$ cat src/rtl/dense_pkg.sv
// Shared types and constants for the dense-layer
// output serializer and its requantizer.
package dense_pkg;

  localparam int PIX_W     = 8;
  localparam int ACC_W     = 32;
  localparam int ACC_EXT_W = 33;
  localparam int PIX_MIN   = -128;
  localparam int PIX_MAX   = 127;

  typedef enum logic {
    IDLE = 1'b0,
    EMIT = 1'b1
  } state_t;

endpackage

$ cat src/rtl/dense_out_serializer_if.sv
// Load port (parallel sums + bias) and pixel
// stream of the dense-layer output serializer.
interface dense_out_serializer_if
  import dense_pkg::*;
#(
  parameter int NUM_TREES = 10
);

  logic [ACC_W*NUM_TREES-1:0] sums_in;
  logic [ACC_W*NUM_TREES-1:0] bias;
  logic                       sums_valid;
  logic                       in_ready;

  logic signed [PIX_W-1:0]    pixel_out;
  logic                       pixel_valid;
  logic                       pixel_ready;

  logic                       frame_done;
  logic                       overrun;

  modport master (
    output sums_in,
    output bias,
    output sums_valid,
    input  in_ready,
    input  pixel_out,
    input  pixel_valid,
    output pixel_ready,
    input  frame_done,
    input  overrun
  );

  modport slave (
    input  sums_in,
    input  bias,
    input  sums_valid,
    output in_ready,
    output pixel_out,
    output pixel_valid,
    input  pixel_ready,
    output frame_done,
    output overrun
  );

endinterface

$ cat src/rtl/dense_requant.sv
// Combinational requantizer: bias add, rounding
// arithmetic shift, optional ReLU, 8-bit saturation.
module dense_requant
  import dense_pkg::*;
#(
  parameter int SHIFT = 8,
  parameter bit RELU  = 1'b1
) (
  input  logic signed [ACC_W-1:0] sum,
  input  logic signed [ACC_W-1:0] bias,
  output logic signed [PIX_W-1:0] pixel
);

  // One guard bit above the 33-bit sum so the
  // rounding increment can never wrap.
  localparam int XW = ACC_EXT_W + 1;
  localparam int RS = (SHIFT > 0) ? SHIFT - 1 : 0;

  localparam logic signed [XW-1:0] RND =
    (SHIFT > 0) ? (XW'(1) << RS) : '0;
  localparam logic signed [XW-1:0] MAXV =
    XW'(PIX_MAX);
  localparam logic signed [XW-1:0] MINV =
    XW'(PIX_MIN);

  logic signed [XW-1:0] t;
  logic signed [XW-1:0] r;

  always_comb begin
    t = XW'(sum) + XW'(bias);
    r = (t + RND) >>> SHIFT;
    if (RELU && r < 0)
      r = '0;
    if (r > MAXV)
      pixel = PIX_W'(MAXV);
    else if (r < MINV)
      pixel = PIX_W'(MINV);
    else
      pixel = PIX_W'(r);
  end

endmodule

$ cat src/rtl/dense_out_serializer.sv
// Captures NUM_TREES sums in one strobe and streams
// them out as requantized 8-bit pixels, tree 0 first.
module dense_out_serializer
  import dense_pkg::*;
#(
  parameter int NUM_TREES = 10,
  parameter int SHIFT     = 8,
  parameter bit RELU      = 1'b1
) (
  input  logic                   clock,
  input  logic                   reset,
  dense_out_serializer_if.slave  bus
);

  localparam int IW =
    (NUM_TREES > 1) ? $clog2(NUM_TREES) : 1;
  localparam logic [IW-1:0] LAST =
    IW'(NUM_TREES - 1);

  state_t                  state;
  logic [IW-1:0]           idx;
  logic signed [ACC_W-1:0] sum_buf  [NUM_TREES];
  logic signed [ACC_W-1:0] bias_buf [NUM_TREES];
  logic                    done_q;
  logic                    ovr_q;

  logic                    emit;
  logic                    last;
  logic                    hs;
  logic                    rdy;
  logic                    load;
  logic signed [PIX_W-1:0] q_pix;

  assign emit = (state == EMIT);
  assign last = (idx == LAST);
  assign hs   = emit & bus.pixel_ready;
  // Last-pixel handshake frees buf, so a new load
  // may land in the same cycle.
  assign rdy  = ~emit | (last & bus.pixel_ready);
  assign load = bus.sums_valid & rdy;

  dense_requant #(
    .SHIFT (SHIFT),
    .RELU  (RELU)
  ) u_requant (
    .sum   (sum_buf[idx]),
    .bias  (bias_buf[idx]),
    .pixel (q_pix)
  );

  assign bus.in_ready    = rdy;
  assign bus.pixel_valid = emit;
  assign bus.pixel_out   = emit ? q_pix : '0;
  assign bus.frame_done  = done_q;
  assign bus.overrun     = ovr_q;

  always_ff @(posedge clock or negedge reset) begin
    if (!reset) begin
      state  <= IDLE;
      idx    <= '0;
      done_q <= 1'b0;
      ovr_q  <= 1'b0;
      for (int i = 0; i < NUM_TREES; i++) begin
        sum_buf[i]  <= '0;
        bias_buf[i] <= '0;
      end
    end else begin
      done_q <= hs & last;
      if (bus.sums_valid & ~rdy)
        ovr_q <= 1'b1;
      if (load) begin
        state <= EMIT;
        idx   <= '0;
        for (int i = 0; i < NUM_TREES; i++) begin
          sum_buf[i]  <= bus.sums_in[ACC_W*i +: ACC_W];
          bias_buf[i] <= bus.bias[ACC_W*i +: ACC_W];
        end
      end else if (hs) begin
        unique case (1'b1)
          last:    state <= IDLE;
          default: idx   <= idx + 1'b1;
        endcase
      end
    end
  end

endmodule

$ cat src/flat_wrapper.sv
// flat-port wrapper written by rule: the top's interface ports become plain ports
module dense_out_serializer_flat import dense_pkg::*;
#(
  parameter int NUM_TREES = 10,
  parameter int SHIFT     = 8,
  parameter bit RELU      = 1'b1
)
  (clock, reset, bus_sums_in, bus_bias, bus_sums_valid, bus_in_ready, bus_pixel_out, bus_pixel_valid, bus_pixel_ready, bus_frame_done, bus_overrun);
  dense_out_serializer_if #(.NUM_TREES(NUM_TREES)) bus_i ();
  input  logic clock;
  input  logic reset;
  input wire logic [$bits(bus_i.sums_in)-1:0] bus_sums_in;
  input wire logic [$bits(bus_i.bias)-1:0] bus_bias;
  input wire logic [$bits(bus_i.sums_valid)-1:0] bus_sums_valid;
  output wire logic [$bits(bus_i.in_ready)-1:0] bus_in_ready;
  output wire logic [$bits(bus_i.pixel_out)-1:0] bus_pixel_out;
  output wire logic [$bits(bus_i.pixel_valid)-1:0] bus_pixel_valid;
  input wire logic [$bits(bus_i.pixel_ready)-1:0] bus_pixel_ready;
  output wire logic [$bits(bus_i.frame_done)-1:0] bus_frame_done;
  output wire logic [$bits(bus_i.overrun)-1:0] bus_overrun;
  assign bus_i.sums_in = bus_sums_in;
  assign bus_i.bias = bus_bias;
  assign bus_i.sums_valid = bus_sums_valid;
  assign bus_in_ready = bus_i.in_ready;
  assign bus_pixel_out = bus_i.pixel_out;
  assign bus_pixel_valid = bus_i.pixel_valid;
  assign bus_i.pixel_ready = bus_pixel_ready;
  assign bus_frame_done = bus_i.frame_done;
  assign bus_overrun = bus_i.overrun;
  dense_out_serializer #(.NUM_TREES(NUM_TREES), .SHIFT(SHIFT), .RELU(RELU)) u_core (.clock(clock), .reset(reset), .bus(bus_i));
endmodule
$ cat config.mk
export PLATFORM = ihp-sg13g2
export DESIGN_NAME = dense_out_serializer_flat
export DESIGN_NICKNAME = d
export VERILOG_FILES = /design/src/rtl/dense_pkg.sv /design/src/rtl/dense_out_serializer_if.sv /design/src/rtl/dense_requant.sv /design/src/rtl/dense_out_serializer.sv /design/src/flat_wrapper.sv
export SDC_FILE = /design/constraint.sdc
export NUM_CORES = 1
export LEC_CHECK = 0
export ABC_AREA = 0
export BUFFER_PORTS_ARGS = -buffer_cell sg13g2_buf_2
export CELL_PAD_IN_SITES_DETAIL_PLACEMENT = 1
export CELL_PAD_IN_SITES_GLOBAL_PLACEMENT = 1
export CORE_MARGIN = 22
export CORE_UTILIZATION = 40
export CTS_CLUSTER_DIAMETER = 80
export CTS_CLUSTER_SIZE = 7
export DETAILED_ROUTE_END_ITERATION = 8
export PLACE_DENSITY = 0.71
export SETUP_SLACK_MARGIN = 0.15
export SYNTH_ARGS = -nofsm -noshare
export SYNTH_HDL_FRONTEND = slang
export SYNTH_HIERARCHICAL = 1
export SYNTH_SLANG_ARGS = --single-unit
$ cat constraint.sdc
create_clock -name clock -period 5.5 [get_ports clock]
set_input_delay 0.55 -clock clock [delete_from_list [all_inputs] [get_ports clock]]
set_output_delay 0.55 -clock clock [all_outputs]
set_load 0.01 [all_outputs]
# Yosys cells after proc, flatten, opt, wreduce, memory -nomap -nowiden

Index checks and enable logic that the tools add are counted.
Widths: inputs -> output; s select.

Add/subtract/negate cells: 3
Magnitude comparators: 4
Eq/ne operators: 2
Muxes and demuxes: 16
Bitwise logic cells: 9
Reductions and logical operators: 4

Operators by type and width:

| operator              | count |
|---|---|
| $bmux 32 s4           | 2 |
| $mux 32               | 4 |
| $add 33x9->34 const B | 1 |
| $gt 34x8->1 const B   | 1 |
| $lt 34x8->1 const B   | 1 |
| $mux 34               | 1 |
| $add 32x32->33        | 1 |
| $lt 26x1->1 const B   | 1 |
| $mux 8                | 3 |
| $mux 4                | 3 |
| $and 1x1->1           | 5 |
| $ge 5x5->1 const B    | 1 |
| $not 4->5             | 1 |
| $add 4x1->4 const B   | 1 |
| $eq 4x4->1 const B    | 1 |
| $reduce_and 2->1      | 2 |
| $reduce_bool 2->1     | 2 |
| $mux 1                | 3 |
| $ne 2x2->1 const B    | 1 |
| $not 1->1             | 2 |
| $or 1x1->1            | 1 |

Flip-flop bits (word level): 647
Bits of input ports: 644
Output and inout port bits: 12
Logic and storage cells: 62

# Longest topological paths before layout

Gate-level depths: netlist (run 1).

Word-level depth: 12
Depth in mapped cells: 23
Depth with buffers taken out: 16

# Hierarchy

Netlist (run 1), hierarchy kept.

By module, submodules not included:

| module               | times used | cells each | area each (um^2) | seq. area each (um^2) |
|---|---|---|---|---|
| dense_out_serializer | 1          | 2135       | 56816.1          | 31695.8 |
| dense_requant        | 1          | 654        | 6723.0           | 0.0 |

# Least setup slack after synthesis (run 1)

Ideal clock, no wire load.

Kind: register to output
Start: register u_core.idx[0]
End: output bus_pixel_out[0]
Arrival time: 2.942 ns
Data required time: 4.950 ns
Setup slack: 2.008 ns
Stages on the path, launching flop included: 21
Path buffers: 4
Cells stage by stage: dfrbpq_1 -> buf_8 -> buf_4 -> buf_2 -> mux2_1 -> nor2_1 -> or4_1 -> o21ai_1 -> buf_8 -> xor2_1 -> mux2_2 -> a221oi_1 -> nand2b_1 -> nand4_1 -> or4_1 -> or4_1 -> nor4_2 -> nand4_1 -> nor4_2 -> a21oi_1 -> and2_1

Longest elaborated chain between the ends: 12
Elaborated cells between the ends (all ways): 16
Classes of those cells: add/sub (2); order compare (3); mux (10); bitwise (1)

Ends and longest elaborated chain:

| item                                            | line                                                   | text |
|---|---|---|
| from (decl)                                     | dense_out_serializer.sv:21                             | `logic [IW-1:0] idx;` |
| from (signal assigned)                          | dense_out_serializer.sv:81                             | `default: idx <= idx + 1'b1;` |
| $not 4->5 (not written as such) (*)             | dense_out_serializer.sv:46, dense_out_serializer.sv:47 |  |
| $bmux 32 s4, on equally long branches           | dense_out_serializer.sv:46, dense_out_serializer.sv:47 |  |
| $mux 32, on equally long branches (2 in series) | dense_out_serializer.sv:46, dense_out_serializer.sv:47 |  |
| $add 32x32->33 (*)                              | dense_requant.sv:30                                    | `t = XW'(sum) + XW'(bias);` |
| $add 33x9->34 (*)                               | dense_requant.sv:31                                    | `r = (t + RND) >>> SHIFT;` |
| $lt 26x1->1                                     | dense_requant.sv:32                                    | `if (RELU && r < 0)` |
| $mux 34 (*)                                     | dense_requant.sv:32                                    |  |
| $lt 34x8->1                                     | dense_requant.sv:36                                    | `else if (r < MINV)` |
| $mux 8                                          | dense_requant.sv:36                                    |  |
| $mux 8 (*)                                      | dense_requant.sv:34                                    | `if (r > MAXV)` |
| named net u_core.q_pix[0]                       | dense_out_serializer.sv:32                             | `logic signed [PIX_W-1:0] q_pix;` |
| $mux 8 (*)                                      | dense_out_serializer.sv:53                             | `assign bus.pixel_out = emit ? q_pix : '0;` |
| to (decl)                                       | flat_wrapper.sv:16                                     | `output wire logic [$bits(bus_i.pixel_out)-1:0] bus_pixel_out;` |

The timed path passes the listed nets; every way through them passes the cells marked *. The select of a mux whose other input is x is not followed.

# Final worst setup path (run 1)

Start: register u_core.idx[0]
End: output bus_pixel_out[4]

Same word-level chain as after synthesis.

==> results of run 1 <==
worst paths after layout:
path | from | endpoint | slack (ps) | cells past startpoint
worst min-delay path | u_core/bus.overrun | u_core/bus.overrun | 280 | 2
worst max-delay path | u_core/idx[0] | bus_pixel_out[4] | 440 | 22
max in group asynchronous | reset | u_core/bias_buf[184] | 3420 | 8
worst min register to register | u_core/bus.overrun | u_core/bus.overrun | 280 | 2
worst max register to register | u_core/idx[0] | u_core/sum_buf[120] | 2430 | 12
min in group asynchronous | reset | u_core/bias_buf[173] | 530 | 1
cell type report:
class                      instances  area [sq um]  share of cell area
clock inverter                     6          39.9            0.000550
clock buffer                     116          5260              0.0725
multi-input combinational       1894         26800               0.369
inverter                          23           125             0.00173
tie                                1          7.26            0.000100
sequential                       647         31700               0.437
timing repair buffer            1018          8650               0.119
stage by stage:
step,hold slack [ps],instances
after global placement,273,3578
after CTS,283,3700
after detailed placement,275,3578
final,278,3705
after floorplan,284,2789
after global routing,249,3705
worst max-delay path, cell delays in order, from the launching register on:
cell	delay (ps)
dfrbpq_1	250
buf_2	200
buf_2	200
buf_1	310
mux4_1	350
nor2_1	160
or4_1	140
o21ai_1	170
buf_1	190
nor2_1	140
nor4_1	100
nor4_1	400
o21ai_1	210
and2_1	150
a21o_1	120
or4_1	210
nor4_2	140
nand4_1	160
nor4_2	190
buf_8	130
a21oi_1	70
and2_1	90
buf_2	80
placed cells by master, fill, tap and decap left out, types with 9 or more instances in the layout:
cell | Yosys | final
nand2b_1 | 18 | 18
nor2b_1 | 99 | 99
or4_1 | 66 | 66
a22oi_1 | 32 | 32
or2_1 | 19 | 19
a221oi_1 | 17 | 17
o21ai_1 | 129 | 129
mux2_1 | 780 | 780
mux4_1 | 64 | 64
xnor2_1 | 57 | 57
inv_1 | 23 | 27
nor2_1 | 222 | 222
a21o_1 | 19 | 19
buf_1 | 54 | 341
nand3_1 | 28 | 28
a21oi_1 | 127 | 127
xor2_1 | 22 | 22
nand4_1 | 16 | 16
nand2_1 | 70 | 70
and2_1 | 40 | 40
dfrbpq_1 | 647 | 647
nor4_1 | 9 | 9
nor3_1 | 28 | 28
buf_2 | 65 | 672
buf_16 | 73 | 116
state kept, by name (all words and copies together) (netlist names):
register and flops:
u_core/bus.frame_done 1, u_core/bias_buf 320, u_core/sum_buf 320, u_core/idx 4, u_core/bus.pixel_valid 1, u_core/bus.overrun 1
cell families after synthesis:
| kind of cell | share of synthesized area |
|---|---|
| other cells | 0.000114 |
| simple gates | 0.0920 |
| mux | 0.261 |
| buf+inv | 0.0794 |
| flops | 0.499 |
| compound gates | 0.0502 |
| xor+xnor | 0.0180 |
layer usage:
metal,share of wire,vias up
Metal3,0.45,382
Metal1,-,12400
Metal5,0.0012,-
Metal4,0.022,4
Metal2,0.53,12200
power groups by stage:
| stage | sequential [mW] | combinational, mW | clock [mW] |
|---|---|---|---|
| after floorplan | 10.1 | 7.47 | 0 |
| after global placement | 10.5 | 9.39 | 0 |
| after detailed placement | 10.5 | 9.49 | 0 |
| after CTS | 10.5 | 9.56 | 4.59 |
| after global routing | 10.6 | 10.4 | 4.76 |
| final | 10.5 | 9.55 | 4.57 |
what timing repair did:
| action | in CTS | in global routing |
|---|---|---|
| endpoints found under the hold margin | 0 | 0 |
| resized for setup | 0 | 1 |
| setup buffers | 0 | 5 |
| endpoints found under the setup margin | 0 | 7 |
==> summary.txt, run 1 <==
Final layout
  – Fin area: 0.0726 sq mm
  – Area Overhead vs Synth: 14.2%
  – Diode count: 0
  – Final Util: 0.459
  – Nets: 4,342
  – Share of layout cells above drive strength 1: 0.217
  – Fillers: 9,884

Power and ir drop
  – Tot Pwr: 24.6 mW
  – Clock share of power: 0.186
  – NetSw: 7.42 mW
  – Sequential power share: 0.425
  – Pint: 17.2 mW
  – Combinational share of power: 0.389
  – VDD IR max: 5310 uV
  – Lkg Pwr: 5590 nW
  – Switching Share: 0.302
  – Power Density: 339 mW/mm^2

Timing
  – Final hold violations: 0
  – Setup TNS: 0 ps
  – FMAX: 0.198 GHz
  – Max Transition Viols Final: 0
  – Fin Clk Skew: 17.3 ps
  – RSZ-0062 raised after global routing: false
  – Period utilization: 0.920
  – Tightest Pin Transition: 638 ps
  – Max-fanout violation count: 1
  – Rel. slew slack: 0.746
  – Final Setup Violations: 0
  – Minimum clock period: 5060 ps
  – Final WS setup: 441 ps

GRT
  – Overflow after GRT: 0
  – Layer with the highest usage: Metal2
  – GRT Resource Usage Total: 0.111
  – Antenna violations before repair: 1
  – Largest net degree at the start of global routing: 17
  – First-pass GRT wire length: 239,000 um
  – Vias in the first global route: 27,400
  – GR Layer Usage Metal4: 0.00294
  – GR Layer Usage Metal3: 0.181
  – Metal2 Track Usage GR: 0.270

Place
  – Pre-CTS setup slack: 587 ps
  – Detailed placement HPWL: 146,000 um
  – GPL Wtd Cong: 0.599
  – DP Area: 0.0672 sq mm
  – Buffers added on ports: 654

Clocking
  – Clock transition at path regs: 20 ps
  – Worst-Skew Late Latency: 360 ps
  – CTS H-tree lvls: 4
  – Clk root buf: buf_16
  – CTS Buf Count: 113
  – CTS Sinks: 647
  – CTS hold repair buffers: 0
  – Max clock buf depth: 3
  – CTS tree: built

Status
  – Status: complete, but fails checks
  – Failing checks: fanout limit

Logic synthesis
  – Commonest cells post-synth: mux2_1 (780), dfrbpq_1 (647), nor2_1 (222)
  – Mean post-synth cell area: 22.8 sq um
  – Synth Net Count: 3,433
  – Dominant cell type by area after synthesis: dfrbpq_1
  – Sequential area share after synthesis: 0.499
  – Dominant synthesized flop cell: dfrbpq_1
  – Yosys warns: 5
  – Synth unique cells: 37
  – Area share of the largest cell type after synthesis: 0.499
  – Top cells by area, synth: dfrbpq_1 (50%), mux2_1 (22%), buf_16 (5.2%), mux4_1 (3.8%), nor2_1 (2.5%)
  – Count leader, synth: mux2_1
  – Synth Instances: 2,789
  – Synthesized cell area: 0.0635 sq mm
  – Yosys reg bits: 647

Setup path
  – CP Max Fanout: 8
  – Worst EP arrival: 4510 ps
  – CP Launch Type: register
  – Crit path kind: reg -> out
  – Worst EP required: 4950 ps
  – CP endpoint kind: primary output

Detailed routing
  – Via density: 6.74
  – Iter 0 DRT Violations: 1,365
  – WL Metal4: 3880 um
  – Final ANT Viol Nets: 0
  – Metal2 wire length: 91,800 um
  – DR WL/cell: 46.9 um
  – Metal3 wire length: 77,800 um
  – TritonRoute pass-1 iters: 5
  – WL final: 174,000 um
  – DRC viols: 0
  – Via count: 25,000

Floorplanning
  – Initial Util: 0.402
  – # Taps: 0
  – Site row count: 105
  – Chip width: 443 um
  – Io pins: 656
  – Die Height: 443 um
  – Die footprint: 0.196 sq mm
  – Core area: 0.158 sq mm

Hold path
  – Hold/Removal Path Class: reg -> reg

Flow run
  – Max Cap Viol: 0
Note: power is estimated with default switching activity, not from simulation.
==> run 2, diff against run 1 <==
--- a/config.mk
+++ b/config.mk
@@ -15,6 +15,7 @@
 export CTS_CLUSTER_SIZE = 7
 export DETAILED_ROUTE_END_ITERATION = 8
 export PLACE_DENSITY = 0.71
+export RECOVER_POWER = 100
 export SETUP_SLACK_MARGIN = 0.15
 export SYNTH_ARGS = -nofsm -noshare
 export SYNTH_HDL_FRONTEND = slang
==> run 2 against run 1 <==
Net effect:
- the flow still finishes with violations (fanout limit)
- largest power group unchanged
- register-to-register slack got worse by 320 ps
- maximum frequency decreased by 1.3%
- clock skew down 0.87 ps
- flip-flop and latch count did not move
- critical path type unchanged
- combinational power barely moved
- critical path depth unchanged
- clock-buffer cell count did not move
- critical endpoint unchanged
- worst setup slack got worse by 64 ps
==> summary.txt, run 2 (synthesis results as in run 1) <==
Detailed routing
  – Metal2 wire length: 92,400 um (+0.66%)
  – DRC viols: 0 (unchanged)
  – WL Metal4: 3310 um (-15%)
  – Metal3 wire length: 77,900 um (+0.11%)
  – Final ANT Viol Nets: 0 (unchanged)
  – TritonRoute pass-1 iters: 5 (unchanged)
  – WL final: 174,000 um (about the same)
  – Via count: 25,000 (+0.12%)
  – Via density: 6.74 (+0.12%)
  – Iter 0 DRT Violations: 1,401 (+2.6%)
  – Highest routed layer: Metal5
  – DR WL/cell: 46.9 um (about the same)

Final layout
  – Commonest non-fill, non-tap cell in the layout: mux2_1
  – Fillers: 9,895 (+0.11%)
  – Largest registers: u_core/bias_buf (320), u_core/sum_buf (320), u_core/idx (4)
  – Area Overhead vs Synth: 14.1% (about the same)
  – Commonest cells after routing, fill and taps aside: mux2_1 (780), buf_2 (660), dfrbpq_1 (647)
  – Nets: 4,342 (unchanged)
  – Share of layout cells above drive strength 1: 0.212 (-0.00432)
  – Diode count: 0 (unchanged)

Timing
  – Final hold violations: 0 (unchanged)
  – Fin Clk Skew: 16.4 ps (-0.872 ps)
  – RSZ-0062 raised after global routing: false
  – Final WS setup: 377 ps (-64.3 ps)
  – Setup TNS: 0 ps (unchanged)
  – Max Transition Viols Final: 0 (unchanged)
  – Max-fanout violation count: 1 (unchanged)
  – Period utilization: 0.931 (+0.0117)
  – Rel. slew slack: 0.758 (+0.0123)
  – Minimum clock period: 5120 ps (+64.3 ps)
  – Final Setup Violations: 0 (unchanged)
  – FMAX: 0.195 GHz (-1.3%)
  – Tightest Pin Transition: 607 ps (-30.8 ps)

Floorplanning
  – Die Height: 443 um (unchanged)
  – Core area: 0.158 sq mm (unchanged)
  – Chip width: 443 um (unchanged)
  – Io pins: 656 (unchanged)
  – Initial Util: 0.402 (unchanged)
  – Site row count: 105 (unchanged)
  – Die footprint: 0.196 sq mm (unchanged)
  – # Taps: 0 (unchanged)

Hold path
  – Min-delay src: u_core/bus.overrun
  – Hold/Removal Path Class: reg -> reg
  – Hold EP: u_core/bus.overrun
  – Worst hold path cell count: 2 (unchanged)

Place
  – Detailed placement HPWL: 146,000 um (unchanged)
  – Buffers added on ports: 654 (unchanged)
  – GPL Wtd Cong: 0.599 (unchanged)
  – Pre-CTS setup slack: 587 ps (unchanged)

Setup path
  – Worst EP arrival: 4570 ps (+60 ps)
  – Reg2Reg Depth: 13 (+1)
  – RR Startpoint: u_core/idx[0]
  – CP endpoint kind: primary output
  – Worst Setup SP: u_core/idx[0]
  – Worst EP required: 4950 ps (about the same)
  – CP Launch Type: register
  – R2r setup slk: 2110 ps (-320 ps)
  – Worst r2r dst: u_core/bias_buf[152]
  – CP Max Fanout: 8 (unchanged)
  – Crit path kind: reg -> out

Clocking
  – CTS H-tree lvls: 4 (unchanged)
  – Max clock buf depth: 3 (unchanged)
  – Clock transition at path regs: 30 ps (about the same)
  – Clk root buf: buf_16
  – CTS Sinks: 647 (unchanged)
  – CTS Buf Count: 113 (unchanged)
  – CTS tree: built
  – Worst-Skew Late Latency: 360 ps (about the same)

GRT
  – Vias in the first global route: 27,400 (unchanged)
  – Overflow after GRT: 0 (unchanged)
  – Antenna violations before repair: 1 (unchanged)
  – First-pass GRT wire length: 239,000 um (unchanged)
  – GRT Resource Usage Total: 0.111 (unchanged)
  – Largest net degree at the start of global routing: 17 (unchanged)

Flow run
  – Max Cap Viol: 0 (unchanged)

Status
  – Status: complete, but fails checks
  – Failing checks: fanout limit

Power and ir drop
  – Lkg Pwr: 5590 nW (about the same)
  – VDD IR max: 5370 uV (+1.1%)
  – Power Density: 339 mW/mm^2 (about the same)
run 2: final cells by class:
type                            instances  area (sq um)  area share
Clock buffer                          116          5260      0.0726
Clock inverter                          6          39.9    0.000550
Inverter                               23           125     0.00173
Multi-Input combinational cell       1894         26800       0.369
Sequential cell                       647         31700       0.437
Tie cell                                1          7.26    0.000100
Timing Repair Buffer                 1018          8620       0.119
run 2: worst max-delay path, stage by stage, from the launching register on:
cell      delay, ps
dfrbpq_1        250
buf_2           200
buf_2           200
buf_1           310
mux4_1          360
nor2_1          160
or4_1           140
o21ai_1         170
buf_1           190
nor2_1          140
nor4_1          100
nor4_1          380
o21ai_1         210
and2_1          150
a21o_1          120
or4_1           200
nor4_1          160
nand4_1         140
nor4_1          250
buf_8           150
a21oi_1          70
and2_1           90
buf_2            80
run 2: metrics by stage:
| stage | cell area (sq um) | hold slack, ps | power [mW] | cells | utilization |
|---|---|---|---|---|---|
| final | 72500 | 277 | 24.6 | 3705 | 0.459 |
| after global placement | 67200 | 273 | 19.9 | 3578 | 0.425 |
| after floorplan | 63500 | 284 | 17.6 | 2789 | - |
| after CTS | 72500 | 283 | 24.6 | 3700 | 0.459 |
| after detailed placement | 67200 | 275 | 20.0 | 3578 | 0.425 |
| after global routing | 72500 | 249 | 25.8 | 3705 | 0.459 |
run 2: what timing repair did:
item / CTS / global route
setup endpoints to repair: 0 / 7
resized for setup: 0 / 1
hold buffers: 0 / 0
setup buffers: 0 / 5
run 2: worst max-delay path by stage:
stage,endpoint,cells past startpoint,slack (ps)
6_report,bus_pixel_out[4],22,380
5_1_grt,bus_pixel_out[2],22,90
4_1_cts,bus_pixel_out[3],21,160
3_5_place_dp,bus_pixel_out[3],21,590
3_3_place_gp,bus_pixel_out[4],21,700
2_1_floorplan,bus_pixel_out[0],20,2010
run 2: where the power goes:
part	switching (mW)	internal (mW)
sequential	0.863	9.60
clock	1.51	3.06
combinational	5.04	4.50
run 2: metal layers:
metal	vias to the layer above	GRT usage
Metal1	12400	-
Metal4	2	0.00294
Metal5	-	0.000466
Metal2	12200	0.270
Metal3	351	0.181
==> run 3, diff against run 2 <==
--- a/config.mk
+++ b/config.mk
@@ -11,9 +11,11 @@
 export CELL_PAD_IN_SITES_GLOBAL_PLACEMENT = 1
 export CORE_MARGIN = 22
 export CORE_UTILIZATION = 40
+export CTS_BUF_LIST = sg13g2_buf_8
 export CTS_CLUSTER_DIAMETER = 80
 export CTS_CLUSTER_SIZE = 7
 export DETAILED_ROUTE_END_ITERATION = 8
+export HOLD_SLACK_MARGIN = 0.02
 export PLACE_DENSITY = 0.71
 export RECOVER_POWER = 100
 export SETUP_SLACK_MARGIN = 0.15
==> run 3 against run 2 <==
Net effect:
- the run still ends with fanout limit unresolved
- die area unchanged
- critical path type unchanged
- global-route usage down 0.066 points
- hold slack better by 4.1 ps
- clock power shrank 40%
- utilization shrank 1.5 points
- sequential power is essentially flat
- flip-flop and latch count is the same
- combinational power rose by 0.9%
- sequential share of layout area rose by 1.5 points
==> summary.txt, run 3 (synthesis results as in run 1) <==
Power and ir drop
  – NetSw: 7.16 mW (-3.5%)
  – Lkg Pwr: 5650 nW (+1.1%)
  – Clock share of power: 0.121 (-0.065)
  – Pint: 15.7 mW (-8.6%)
  – Tot Pwr: 22.8 mW (-7.1%)
  – Power Density: 326 mW/mm^2 (-3.9%)
  – Combinational share of power: 0.422 (+0.034)
  – Switching Share: 0.314 (+0.0117)
  – VDD IR max: 5500 uV (+2.4%)
  – Sequential power share: 0.457 (+0.032)

Timing
  – Period utilization: 0.927 (-0.00407)
  – Tightest Pin Transition: 599 ps (-8.43 ps)
  – RSZ-0062 raised after global routing: false
  – Setup TNS: 0 ps (unchanged)
  – Minimum clock period: 5100 ps (-22.4 ps)
  – Fin Clk Skew: 35.6 ps (+19.2 ps)
  – Rel. slew slack: 0.761 (+0.00336)
  – Final Setup Violations: 0 (unchanged)
  – Final hold violations: 0 (unchanged)
  – Max-fanout violation count: 1 (unchanged)
  – Max Transition Viols Final: 0 (unchanged)
  – Hold_ws: 281 ps (+4.10 ps)
  – FMAX: 0.196 GHz (+0.44%)
  – Final WS setup: 399 ps (+22.4 ps)

Floorplanning
  – Die Height: 443 um (unchanged)
  – Site row count: 105 (unchanged)
  – Die footprint: 0.196 sq mm (unchanged)
  – Io pins: 656 (unchanged)
  – # Taps: 0 (unchanged)
  – Initial Util: 0.402 (unchanged)
  – Chip width: 443 um (unchanged)
  – Core area: 0.158 sq mm (unchanged)

Setup path
  – R2r setup slk: 2120 ps (about the same)
  – CP Max Fanout: 7 (-1)
  – RR Startpoint: u_core/idx[0]
  – Worst EP arrival: 4550 ps (-20 ps)
  – Worst Setup SP: u_core/idx[0]
  – CP Launch Type: register
  – Critical path capture point: bus_pixel_out[6]
  – Crit path kind: reg -> out
  – Reg2Reg Depth: 13 (unchanged)
  – Worst r2r dst: u_core/bias_buf[152]
  – CP endpoint kind: primary output
  – Worst EP required: 4950 ps (about the same)

Detailed routing
  – WL final: 173,000 um (-0.62%)
  – DRC viols: 0 (unchanged)
  – TritonRoute pass-1 iters: 4 (-1)
  – Via count: 25,000 (+0.012%)
  – Iter 0 DRT Violations: 1,400 (-0.071%)
  – Final ANT Viol Nets: 0 (unchanged)
  – DR WL/cell: 46.4 um (-1.1%)
  – Via density: 6.71 (-0.44%)

Final layout
  – Share of layout cells above drive strength 1: 0.215 (+0.00252)
  – Area Overhead vs Synth: 10.4%
  – Largest registers: u_core/bias_buf (320), u_core/sum_buf (320), u_core/idx (4)
  – Non-Filler Instances: 3,722 (+0.46%)
  – Nets: 4,359 (+0.39%)
  – Commonest non-fill, non-tap cell in the layout: mux2_1
  – Commonest cells after routing, fill and taps aside: mux2_1 (780), buf_2 (667), dfrbpq_1 (647)
  – Fillers: 10,100 (+2.2%)
  – Diode count: 0 (unchanged)

GRT
  – GRT Resource Usage Total: 0.111 (-0.000661)
  – Largest net degree at the start of global routing: 17 (unchanged)
  – GR Layer Usage Metal4: 0.00286 (-0.0000853)
  – First-pass GRT wire length: 238,000 um (-0.55%)
  – Antenna violations before repair: 1 (unchanged)
  – Metal2 Track Usage GR: 0.268 (-0.00160)
  – Overflow after GRT: 0 (unchanged)
  – Vias in the first global route: 27,300 (-0.27%)
  – GR Layer Usage Metal3: 0.180 (-0.00102)
  – Layer with the highest usage: Metal2

Place
  – Pre-CTS setup slack: 587 ps (unchanged)
  – GPL Wtd Cong: 0.599 (unchanged)
  – Detailed placement HPWL: 146,000 um (unchanged)
  – Dpl cells: 3,578 (unchanged)
  – Buffers added on ports: 654 (unchanged)

Hold path
  – Hold/Removal Path Class: reg -> reg

Clocking
  – CTS tree: built
  – Clock transition at path regs: 30 ps (about the same)
  – CTS Buf Count: 113 (unchanged)
  – Clk root buf: buf_8
  – Worst-Skew Late Latency: 410 ps (+50 ps)
  – Max clock buf depth: 3 (unchanged)
  – CTS H-tree lvls: 4 (unchanged)
  – CTS hold repair buffers: 0 (unchanged)
  – CTS Sinks: 647 (unchanged)

Flow run
  – Max Cap Viol: 0 (unchanged)

Status
  – Failing checks: fanout limit
  – Status: complete, but fails checks
[run 3: stage by stage]
step | utilization | area, sq um
floorplan | - | 63500
global placement | 0.425 | 67200
detailed placement | 0.425 | 67200
CTS | 0.443 | 70000
global route | 0.444 | 70200
finish | 0.444 | 70200
[run 3: per-layer routing]
metal,share of wire,wire (um)
Metal3,0.45,77600
Metal5,0.0012,200
Metal4,0.020,3410
Metal2,0.53,91500
[run 3: how the worst min path moves through the flow]
stage / depth (start not counted) / end / slack [ps] / startpoint
floorplan: 2 / u_core/bus.overrun / 280 / u_core/bus.overrun
global placement: 2 / u_core/bus.overrun / 270 / u_core/bus.overrun
detailed placement: 2 / u_core/bus.overrun / 270 / u_core/bus.overrun
CTS: 2 / u_core/bias_buf[181] / 240 / bus_bias[149]
global route: 2 / u_core/bias_buf[88] / 240 / bus_bias[248]
finish: 2 / u_core/bus.overrun / 280 / u_core/bus.overrun
[run 3: cell type report]
cell class / count / area (sq um) / area share
Tie cell: 1 / 7.26 / 0.000103
Sequential cell: 647 / 31700 / 0.452
Timing Repair Buffer: 1035 / 8790 / 0.125
Clock inverter: 9 / 72.6 / 0.00103
Inverter: 23 / 125 / 0.00178
Multi-Input combinational cell: 1894 / 26800 / 0.382
Clock buffer: 113 / 2670 / 0.0380
[run 3: power groups by stage]
stage          sequential [mW]  clock, mW  combinational (mW)
5_1_grt                   10.6       2.95                10.5
6_report                  10.4       2.77                9.63
3_5_place_dp              10.5          0                9.49
4_1_cts                   10.4       2.78                9.54
2_1_floorplan             10.1          0                7.47
3_3_place_gp              10.5          0                9.39
[run 3: repair_timing]
item	in CTS	in global routing
setup buffers	1	21
setup endpoints to repair	7	7
resized for setup	0	5
pin swaps	1	7
[run 3: worst max-delay path, stage by stage, from the launching register on]
cell and delay (ps):
dfrbpq_1 260, buf_2 190, buf_1 220, buf_1 230
buf_2 250, mux4_1 210, nor2_1 40, or4_1 290
o21ai_1 180, nand2_1 260, a21oi_1 240, a21oi_1 100
o21ai_1 180, nand3_1 110, or4_1 230, or4_1 230
nor4_2 140, nand4_1 130, nor4_1 260, buf_8 150
a21oi_1 70, and2_1 90, buf_2 80
